**src/rtl/led_pkg.sv**
```systemverilog
// Shared types and constants for the LED controller: channel modes and
// breathe direction encodings.
package led_pkg;

  typedef enum logic [1:0] {
    MODE_OFF     = 2'd0,
    MODE_BLINK   = 2'd1,
    MODE_PWM     = 2'd2,
    MODE_BREATHE = 2'd3
  } mode_t;

  localparam logic DIR_UP   = 1'b0;
  localparam logic DIR_DOWN = 1'b1;

endpackage

```
**src/rtl/led_channel.sv**
```systemverilog
// One LED channel: holds mode/duty/level/direction/phase, advances on the
// shared tick, and produces a registered LED bit by comparing against the
// shared PWM counter. A write in the same cycle as a tick takes precedence.
module led_channel
  import led_pkg::*;
#(
  parameter int DUTY_W = 8
) (
  input  logic              clk,
  input  logic              rst_n,
  input  logic              wr,
  input  logic [1:0]        wr_mode,
  input  logic [DUTY_W-1:0] wr_duty,
  input  logic              tick,
  input  logic [DUTY_W-1:0] pwm_cnt,
  output logic              led
);

  localparam logic [DUTY_W-1:0] LEVEL_MAX = '1;

  mode_t             mode, mode_nxt;
  logic [DUTY_W-1:0] duty, duty_nxt;
  logic [DUTY_W-1:0] level, level_nxt;
  logic              dir, dir_nxt;
  logic              phase, phase_nxt;
  logic              led_nxt;

  // Next channel state: a write reloads the channel, otherwise a tick steps
  // the blink phase or the breathe triangle (bouncing at 0 and max).
  always_comb begin
    mode_nxt  = mode;
    duty_nxt  = duty;
    level_nxt = level;
    dir_nxt   = dir;
    phase_nxt = phase;
    if (wr) begin
      mode_nxt  = mode_t'(wr_mode);
      duty_nxt  = wr_duty;
      level_nxt = '0;
      dir_nxt   = DIR_UP;
      phase_nxt = 1'b0;
    end else if (tick) begin
      case (mode)
        MODE_BLINK: phase_nxt = ~phase;
        MODE_BREATHE: begin
          if (dir == DIR_UP) begin
            if (level == LEVEL_MAX) begin
              dir_nxt   = DIR_DOWN;
              level_nxt = level - 1'b1;
            end else begin
              level_nxt = level + 1'b1;
            end
          end else begin
            if (level == '0) begin
              dir_nxt   = DIR_UP;
              level_nxt = level + 1'b1;
            end else begin
              level_nxt = level - 1'b1;
            end
          end
        end
        default: ;
      endcase
    end
  end

  // LED compare for the current mode, registered below.
  always_comb begin
    case (mode)
      MODE_BLINK:   led_nxt = phase;
      MODE_PWM:     led_nxt = (pwm_cnt < duty);
      MODE_BREATHE: led_nxt = (pwm_cnt < level);
      default:      led_nxt = 1'b0;
    endcase
  end

  // Channel state and LED register; reset leaves the channel OFF.
  always_ff @(posedge clk or negedge rst_n) begin
    if (!rst_n) begin
      mode  <= MODE_OFF;
      duty  <= '0;
      level <= '0;
      dir   <= DIR_UP;
      phase <= 1'b0;
      led   <= 1'b0;
    end else begin
      mode  <= mode_nxt;
      duty  <= duty_nxt;
      level <= level_nxt;
      dir   <= dir_nxt;
      phase <= phase_nxt;
      led   <= led_nxt;
    end
  end

endmodule

```
**src/rtl/led_ctrl.sv**
```systemverilog
// Multi-channel LED controller: shared prescaler (tick) and PWM counter,
// config write decode, and one led_channel per output. CH_W may be widened
// beyond the minimum so out-of-range channel indices can be presented.
module led_ctrl
  import led_pkg::*;
#(
  parameter int CHANNELS = 4,
  parameter int WIDTH    = 24,
  parameter int DUTY_W   = 8,
  parameter int CH_W     = (CHANNELS > 1) ? $clog2(CHANNELS) : 1
) (
  input  logic                clk,
  input  logic                rst_n,
  input  logic                cfg_we,
  input  logic [CH_W-1:0]     cfg_ch,
  input  logic [1:0]          cfg_mode,
  input  logic [DUTY_W-1:0]   cfg_duty,
  output logic [CHANNELS-1:0] led,
  output logic                tick
);

  logic              rst_meta;
  logic              rst_sync_n;
  logic [WIDTH-1:0]  presc;
  logic [DUTY_W-1:0] pwm_cnt;
  logic [31:0]       ch_idx;
  logic              ch_ok;
  logic [CHANNELS-1:0] wr_vec;

  // Reset synchroniser: asserts immediately, releases after two clk edges.
  always_ff @(posedge clk or negedge rst_n) begin
    if (!rst_n) begin
      rst_meta   <= 1'b0;
      rst_sync_n <= 1'b0;
    end else begin
      rst_meta   <= 1'b1;
      rst_sync_n <= rst_meta;
    end
  end

  // Free-running prescaler and PWM counter; tick marks the prescaler wrap.
  always_ff @(posedge clk or negedge rst_sync_n) begin
    if (!rst_sync_n) begin
      presc   <= '0;
      pwm_cnt <= '0;
      tick    <= 1'b0;
    end else begin
      presc   <= presc + 1'b1;
      pwm_cnt <= pwm_cnt + 1'b1;
      tick    <= &presc;
    end
  end

  assign ch_idx = 32'(cfg_ch);
  assign ch_ok  = (ch_idx < 32'(CHANNELS));

  for (genvar i = 0; i < CHANNELS; i++) begin : g_ch
    assign wr_vec[i] = cfg_we && ch_ok && (ch_idx == 32'(i));

    led_channel #(
      .DUTY_W(DUTY_W)
    ) u_ch (
      .clk     (clk),
      .rst_n   (rst_sync_n),
      .wr      (wr_vec[i]),
      .wr_mode (cfg_mode),
      .wr_duty (cfg_duty),
      .tick    (tick),
      .pwm_cnt (pwm_cnt),
      .led     (led[i])
    );
  end

endmodule

```
**config.mk**
```make
export PLATFORM = asap7
export DESIGN_NAME = led_ctrl
export DESIGN_NICKNAME = d
export VERILOG_FILES = /design/src/rtl/led_pkg.sv /design/src/rtl/led_channel.sv /design/src/rtl/led_ctrl.sv
export SDC_FILE = /design/constraint.sdc
export NUM_CORES = 1
export LEC_CHECK = 0
export BUFFER_PORTS_ARGS = -buffer_cell BUFx3_ASAP7_75t_R
export CAP_MARGIN = 10
export CORE_UTILIZATION = 60
export CORNER = BC
export CTS_BUF_LIST = BUFx4_ASAP7_75t_R BUFx8_ASAP7_75t_R
export CTS_CLUSTER_SIZE = 8
export DETAILED_ROUTE_END_ITERATION = 16
export GPL_ROUTABILITY_DRIVEN = 0
export PLACE_DENSITY = 0.8
export SLEW_MARGIN = 10
export SYNTH_ARGS = -nofsm -noshare
export SYNTH_HDL_FRONTEND = slang
export SYNTH_SLANG_ARGS = --single-unit
```
**constraint.sdc**
```tcl
# times in ps, capacitances in fF
create_clock -name clk -period 310 [get_ports clk]
set_clock_uncertainty 10 [all_clocks]
set_input_delay 31 -clock clk [delete_from_list [all_inputs] [get_ports clk]]
set_output_delay 31 -clock clk [all_outputs]
set_load 0.5 [all_outputs]
```
Word-level counts from Yosys, hierarchy flattened --
Cells that the tools add are included.
Cells by class: $add $sub $neg 10, magnitude comparators 9, equal/unequal tests 19, muxes and demuxes 64, bitwise operators 4, reduce and logical (&&, ||, !) cells 31
Operators with widths (count):
- $mux W8 | 24
- $lt A8 B8 Y1 | 8
- $add A8 B1 Y8 const B | 5
- $mux W1 | 36
- $eq A8 B8 Y1 const B | 4
- $logic_not A32 Y1 | 1
- $logic_not A8 Y1 | 4
- $sub A8 B1 Y8 const B | 4
- $add A24 B1 Y24 const B | 1
- $reduce_and A24 Y1 | 1
- $reduce_bool A2 Y1 | 12
- $eq A2 B2 Y1 const B | 10
- $reduce_and A2 Y1 | 8
- $pmux W1 S3 | 4
- $eq A2 B1 Y1 const B | 5
- $logic_and A1 B1 Y1 | 5
- $not A1 Y1 | 4
- $lt A2 B3 Y1 const B | 1
Word-level totals: flip-flop bits (word level) 119, output and inout bits 5

Depth between registers and ports, before layout --
Gate-level depths: netlist of run 1.
word-level depth 6, gate-level depth with buffers 8, mapped depth without buffers 6

Modules after synthesis --
From an unflattened synthesis of run 1, not the netlist that was laid out.
Second synthesis, totals: cell total of the unflattened synthesis 773, area, all modules 112.222 sq um
By module, submodules not included:
- led_channel | times used 4, cells each 163, area an instance 22.512 sq um
- led_ctrl | times used 1, cells each 121, area an instance 22.176 sq um

Worst setup path before layout of run 1 --
No wires, ideal clock.
kind register -> register, start reg presc[0], end reg tick, library setup time 14.8 ps, arrival 246.4 ps, data required time 285.2 ps, path slack 38.8 ps, stages on the path, launching flop included 7, path buffers 0, clock period less this slack 271.2 ps, path through DFFASRHQNx1 -> OR5x2 -> OR4x2 -> OR4x2 -> OR4x2 -> OR3x1 -> INVx1
On the way: longest elaborated chain between the ends 1
Ends and longest elaborated chain:
- start, declared | RTL line led_ctrl.sv:24 | logic [WIDTH-1:0] presc;
- start signal, assigned | RTL line led_ctrl.sv:48 | presc <= presc + 1'b1;
- $reduce_and A24 Y1 | RTL line led_ctrl.sv:50 | tick <= &presc;
- end signal, assigned | RTL line led_ctrl.sv:50
- end, declared | RTL line led_ctrl.sv:19 | output logic tick
Every way passes these cells. A chain may end at the register's enable or synchronous reset.

Worst setup path in the final report of run 1 --
Ends and elaborated chain as after synthesis.

==> results of run 1 <==
## per-layer routing
metal / vias to the layer above / part of all wire (%) / GRT usage, %
M7: - / 0 / 0
M1: 2914 / - / -
M6: 0 / 0 / 0
M2: 4388 / 36 / 24.8
M4: 36 / 10 / 2.14
M3: 481 / 52 / 22.0
M5: 0 / 1.7 / 2.46
## worst max-delay path, stage by stage, from the launching register on
cell,delay (ps)
DFFASRHQNx1,55
OR5x2,50
OR4x2,40
OR4x2,42
OR4x2,38
OR3x1,26
INVx1,8
## flip-flops by register name, summed over array words and instances, names as in the netlist
signal,flops
g_ch.u_ch.mode,8
presc,24
g_ch.u_ch.led,4
g_ch.u_ch.dir,4
g_ch.u_ch.level,32
rst_meta,1
rst_sync_n,1
tick,1
g_ch.u_ch.duty,32
g_ch.u_ch.phase,4
pwm_cnt,8
## Yosys cell counts
cell type    number
DFFASRHQNx1     119
INVx1            83
AND2x2           79
AO21x1           68
BUFx2            56
OR3x1            39
NAND2x1          31
XNOR2x2          31
OA21x2           29
XOR2x2           28
OA211x2          27
AND3x1           26
NOR2x1           26
OAI21x1          22
OR2x2            14
MAJx2            13
AO22x1           12
AOI21x1          12
OR4x1            10
AND4x1            9
AO221x1           9
AOI22x1           8
AO32x1            7
OAI22x1           6
OR3x4             5
AO222x2           4
OR5x1             4
AOI211x1          3
OA222x2           3
OR4x2             3
AND5x1            2
AO211x2           2
NOR3x1            2
OA22x2            2
AND2x4            1
NAND3x1           1
OA221x2           1
OA31x2            1
OR5x2             1
TIEHIx1           1
## logic make-up (layout without fill, tap and decap cells)
logic type                 count (synthesis)  after routing  synth area share (%)
xor gates and xnor gates                  59             59                  8.45
DFF                                      119            119                  40.3
adders and majority gates                 13             13                  1.52
AOI/OAI and AO/OA                        216            216                  22.1
buffers and inverters                    139            173                  6.89
other                                      1            120                0.0391
and+or+nand+nor                          253            253                  20.7
## where the power goes
group | total [mW] | switching (mW) | internal (mW) | leakage [nW]
Sequential | 0.463 | 0.0283 | 0.435 | 12.8
Combinational | 0.188 | 0.0947 | 0.0930 | 53.8
Clock | 0.552 | 0.276 | 0.276 | 3.63
## metrics by stage
stage	utilization [%]	setup WS [ps]
3_5_place_dp	64.7	28.5
5_1_grt	68.4	16.9
4_1_cts	68.2	23.8
6_report	68.4	23.5
3_3_place_gp	64.7	31.5
2_1_floorplan	-	38.8
## cell type report
class	count	area share, %
Multi-Input combinational cell	541	47.0
Sequential cell	119	35.9
Tie cell	120	4.17
Timing Repair Buffer	58	3.78
Inverter	83	2.90
Tap cell	100	2.32
Clock buffer	17	2.31
Clock inverter	15	1.63
## worst paths after layout
check | depth (start not counted) | startpoint | endpoint | slack [ps]
max in group asynchronous | 2 | rst_sync_n$_DFF_PN0_ | g_ch[3].u_ch.led$_DFF_PN0_ | 167
worst max-delay path | 6 | presc[0]$_DFF_PN0_ | tick$_DFF_PN0_ | 24
min in group asynchronous | 6 | rst_n | rst_sync_n$_DFF_PN0_ | 9
worst max register to register | 6 | presc[0]$_DFF_PN0_ | tick$_DFF_PN0_ | 24
worst min register to register | 1 | rst_meta$_DFF_PN0_ | rst_sync_n$_DFF_PN0_ | 22
worst min-delay path | 4 | cfg_duty[5] | g_ch[0].u_ch.duty[5]$_DFFE_PN0P_ | 2
==> impl_metrics.env, run 1 <==
export IMPL_hold_viol_final=0
export IMPL_area_growth_syn_to_layout_pct=12.3
export IMPL_total_power_mw=1.20
export IMPL_grt_max_degree=53
export IMPL_drc=0
export IMPL_first_global_vias=7036
export IMPL_htree_levels=4
export IMPL_cts_num_sinks=119
export IMPL_place_hpwl_mm=1.44
export IMPL_placeableCoreArea_sq_um=184
export IMPL_grt_usage_pct=10.6
export IMPL_critical_path_startpoint_type="flip-flop"
export IMPL_fin_setup_tns_ps=0
export IMPL_grt_first_pass_wirelength_mm=3.37
export IMPL_path_class="flip-flop to flip-flop"
export IMPL_min_period_ps=286
export IMPL_root_buffer="BUFx4"
export IMPL_synth_seq_cells=119
export IMPL_dpl_cell_area_sq_um=119
export IMPL_synth_top_cell_by_area="DFFASRHQNx1"
export IMPL_fin_hold_ws_ps=2.16
export IMPL_synth_top_area_share_pct=40.3
export IMPL_fin_crit_sh_pct=92.4
export IMPL_max_cap_violations=0
export IMPL_dr_wl_m3_mm=1.09
export IMPL_ir_worst_vdd_mv=4.57
export IMPL_slew_headroom_pct=62.4
export IMPL_clock_latency_ps=59
export IMPL_yosys_warnings=1
export IMPL_wl_m2_um=745
export IMPL_cts_made_buffers=17
export IMPL_rows=50
export IMPL_cts_resized=0
export IMPL_setup_viol=0
export IMPL_dp_cells=995
export IMPL_powerDensity_nw_per_um2=9560
export IMPL_endpoint_kind="flip-flop"
export IMPL_drtIter0Drc=165
export IMPL_final_cell_mix="TIEHIx1 (120), DFFASRHQNx1 (119), INVx1 (82)"
export IMPL_cts_tree="built"
export IMPL_worstPathRequired_ps=344
export IMPL_syn_area_sq_um=112
export IMPL_first_pass_iters=4
export IMPL_syn_inst=800
export IMPL_die_area_sq_um=245
export IMPL_final_area_sq_um=126
export IMPL_wire_per_inst_um=1.98
export IMPL_final_common_cell="TIEHIx1"
export IMPL_ys_seq_area_share_pct=40.3
export IMPL_grt_overflow_total=0
export IMPL_numPortBuffers=19
export IMPL_die_h_um=15.7
export IMPL_fillers=998
export IMPL_leakage_nw=70.2
export IMPL_clkTransAtPathRegs_ps=14
export IMPL_synth_cell_types=40
export IMPL_seqCellArea_sq_um=45.1
export IMPL_cts_path_max_buffers=2
export IMPL_postRouteWirelength_mm=2.09
export IMPL_antenna_left=0
export IMPL_num_vias=7819
export IMPL_fmax_ghz=3.49
export IMPL_worst_pin_slew_ps=120
export IMPL_rsz0062_at_grt="false"
export IMPL_postCtsSetupBuffers=0
export IMPL_stdcell_count=1053
export IMPL_cp_data_arrival_time_ps=320
export IMPL_cts_hold_buf=21
export IMPL_io_pins=20
export IMPL_status="finished clean"
export IMPL_drive_above_1_share_pct=35.2
export IMPL_antenna_diode_count=0
export IMPL_initial_core_util_pct=61.0
export IMPL_die_w_um=15.7
export IMPL_path_max_fanout=6
export IMPL_multi_input_area_sq_um=59.1
export IMPL_ys_top_cells_by_area="DFFASRHQNx1 (40%), AND2x2 (6.2%), AO21x1 (5.3%)"
export IMPL_maxSlewViolCount=0
export IMPL_syn_avg_cell_area_sq_um=0.140
export IMPL_drt_vias_per_instance=7.43
export IMPL_hold_class="input pin to flip-flop"
export IMPL_fin_nets=955
export IMPL_wl_m4_um=215
No activity file was read; power rests on OpenSTA's default activity.
==> run 2: changes to the inputs <==
Settings changed: PLACE_DENSITY 0.8 to 0.79.
==> impl_metrics.env, run 2 (synthesized netlist as in run 1, its figures left out) <==
export IMPL_status="finished clean"
export IMPL_die_w_um=15.7
export IMPL_holdPathStages=4
export IMPL_fin_crit_sh_pct=92.1
export IMPL_htree_levels=4
export IMPL_hold_viol_final=0
export IMPL_cts_tree="built"
export IMPL_fin_nets=955
export IMPL_critical_path_endpoint="tick$_DFF_PN0_"
export IMPL_clock_latency_ps=60
export IMPL_stdcell_count=1053
export IMPL_dp_cells=995
export IMPL_maxSlewViolCount=0
export IMPL_setup_ws_ps=24.6
export IMPL_hold_class="input pin to flip-flop"
export IMPL_first_global_vias=7316
export IMPL_cp_data_arrival_time_ps=320
export IMPL_max_cap_violations=0
export IMPL_reg2reg_slack_ps=25
export IMPL_worstPathRequired_ps=345
export IMPL_drtIter0Drc=333
export IMPL_cts_path_max_buffers=2
export IMPL_cts_num_sinks=119
export IMPL_final_common_cell="TIEHIx1"
export IMPL_rsz0062_at_grt="false"
export IMPL_worst_pin_slew_ps=156
export IMPL_fin_hold_ws_ps=2.70
export IMPL_wl_m2_um=746
export IMPL_place_hpwl_mm=1.52
export IMPL_drt_vias_per_instance=7.60
export IMPL_first_pass_iters=4
export IMPL_fmax_ghz=3.50
export IMPL_antenna_left=0
export IMPL_area_growth_syn_to_layout_pct=13.6
export IMPL_ir_worst_vdd_mv=5.50
export IMPL_io_pins=20
export IMPL_path_max_fanout=6
export IMPL_fillers=864
export IMPL_final_core_util_pct=69.3
export IMPL_cts_made_buffers=17
export IMPL_reg2reg_to="tick$_DFF_PN0_"
export IMPL_crit_start="presc[0]$_DFF_PN0_"
export IMPL_setup_viol=0
export IMPL_min_period_ps=285
export IMPL_die_h_um=15.7
export IMPL_wl_m4_um=218
export IMPL_num_vias=8006
export IMPL_grt_overflow_total=0
export IMPL_grt_usage_pct=11.4
export IMPL_initial_core_util_pct=61.0
export IMPL_grt_first_pass_wirelength_mm=3.60
export IMPL_postRouteWirelength_mm=2.24
export IMPL_numPortBuffers=19
export IMPL_powerDensity_nw_per_um2=9840
export IMPL_final_cell_mix="TIEHIx1 (120), DFFASRHQNx1 (119), INVx1 (82)"
export IMPL_worstRegToRegCells=6
export IMPL_fin_setup_tns_ps=0
export IMPL_root_buffer="BUFx4"
export IMPL_slew_headroom_pct=51.2
export IMPL_drc=0
export IMPL_antenna_diode_count=0
export IMPL_rows=50
export IMPL_cts_resized=0
export IMPL_clkTransAtPathRegs_ps=16
export IMPL_wire_per_inst_um=2.13
export IMPL_path_class="flip-flop to flip-flop"
export IMPL_grt_max_degree=63
export IMPL_endpoint_kind="flip-flop"
export IMPL_dr_wl_m3_mm=1.23
export IMPL_dp_slack_ps=29.9
export IMPL_drive_above_1_share_pct=35.2
export IMPL_leakage_nw=70.5
export IMPL_critical_path_startpoint_type="flip-flop"
export IMPL_die_area_sq_um=245
export IMPL_r2r_start="presc[0]$_DFF_PN0_"
export IMPL_reg_top3="g_ch.u_ch.duty: 32 flops, g_ch.u_ch.level: 32 flops, presc: 24 flops"
export IMPL_placeableCoreArea_sq_um=184
==> run 2: cell count changes in the layout (fill, tap and decap cells not counted) <==
| cell | change |
|---|---|
| CKINVDCx5p33 | -1 |
| CKINVDCx8 | +3 |
| INVx5 | -3 |
| CKINVDCx6p67 | +4 |
| INVx3 | -3 |
==> run 2: critical path: stages, from the launching register on <==
cell and delay [ps]:
DFFASRHQNx1 55, OR5x2 50, OR4x2 40, OR4x2 42, OR4x2 38, OR3x1 26, INVx1 8
==> run 2: area by class of cell <==
type                            count  area [sq um]  area share [%]
Clock buffer                       17          2.90            2.28
Clock inverter                     15          3.57            2.81
Inverter                           83          3.65            2.86
Multi-Input combinational cell    541          59.1            46.4
Sequential cell                   119          45.1            35.4
Tap cell                          100          2.92            2.29
Tie cell                          120          5.25            4.12
Timing Repair Buffer               58          4.75            3.74
==> run 2: through the flow <==
| step | power (mW) | instance area (sq um) |
|---|---|---|
| 4_1_cts | 1.25 | 127 |
| 6_report | 1.25 | 127 |
| 3_3_place_gp | 0.648 | 119 |
| 2_1_floorplan | 0.624 | 117 |
| 3_5_place_dp | 0.652 | 119 |
| 5_1_grt | 1.29 | 127 |
==> run 2: worst min-delay path by stage <==
stage,startpoint,to,slack [ps]
3_3_place_gp,rst_n,rst_meta$_DFF_PN0_,13
2_1_floorplan,rst_n,rst_meta$_DFF_PN0_,4
3_5_place_dp,rst_n,rst_meta$_DFF_PN0_,13
5_1_grt,cfg_mode[1],g_ch[2].u_ch.mode[1]$_DFFE_PN0P_,0.3
4_1_cts,cfg_duty[5],g_ch[0].u_ch.duty[5]$_DFFE_PN0P_,0.02
6_report,cfg_mode[1],g_ch[1].u_ch.mode[1]$_DFFE_PN0P_,3
==> run 2: layer usage <==
layer  GRT usage [%]  share of wire [%]  vias up
M6                 0                  0        0
M1                 -                  -     2914
M2              24.4                 33     4521
M4              2.59                9.7       54
M7                 0                  0        -
M5              2.58                2.2        0
M3              25.6                 55      517
==> run 2: repair_timing <==
action	in CTS	in global routing
hold buffers	21	5
setup buffers	0	0
hold endpoints to repair	42	18
==> run 2: report_power, final <==
part,total [mW],leakage (nW),switching [mW],internal [mW]
sequential,0.463,12.8,0.0285,0.434
combinational,0.190,53.7,0.0964,0.0930
clock,0.600,4.01,0.312,0.288
total,1.25,70.5,0.436,0.816
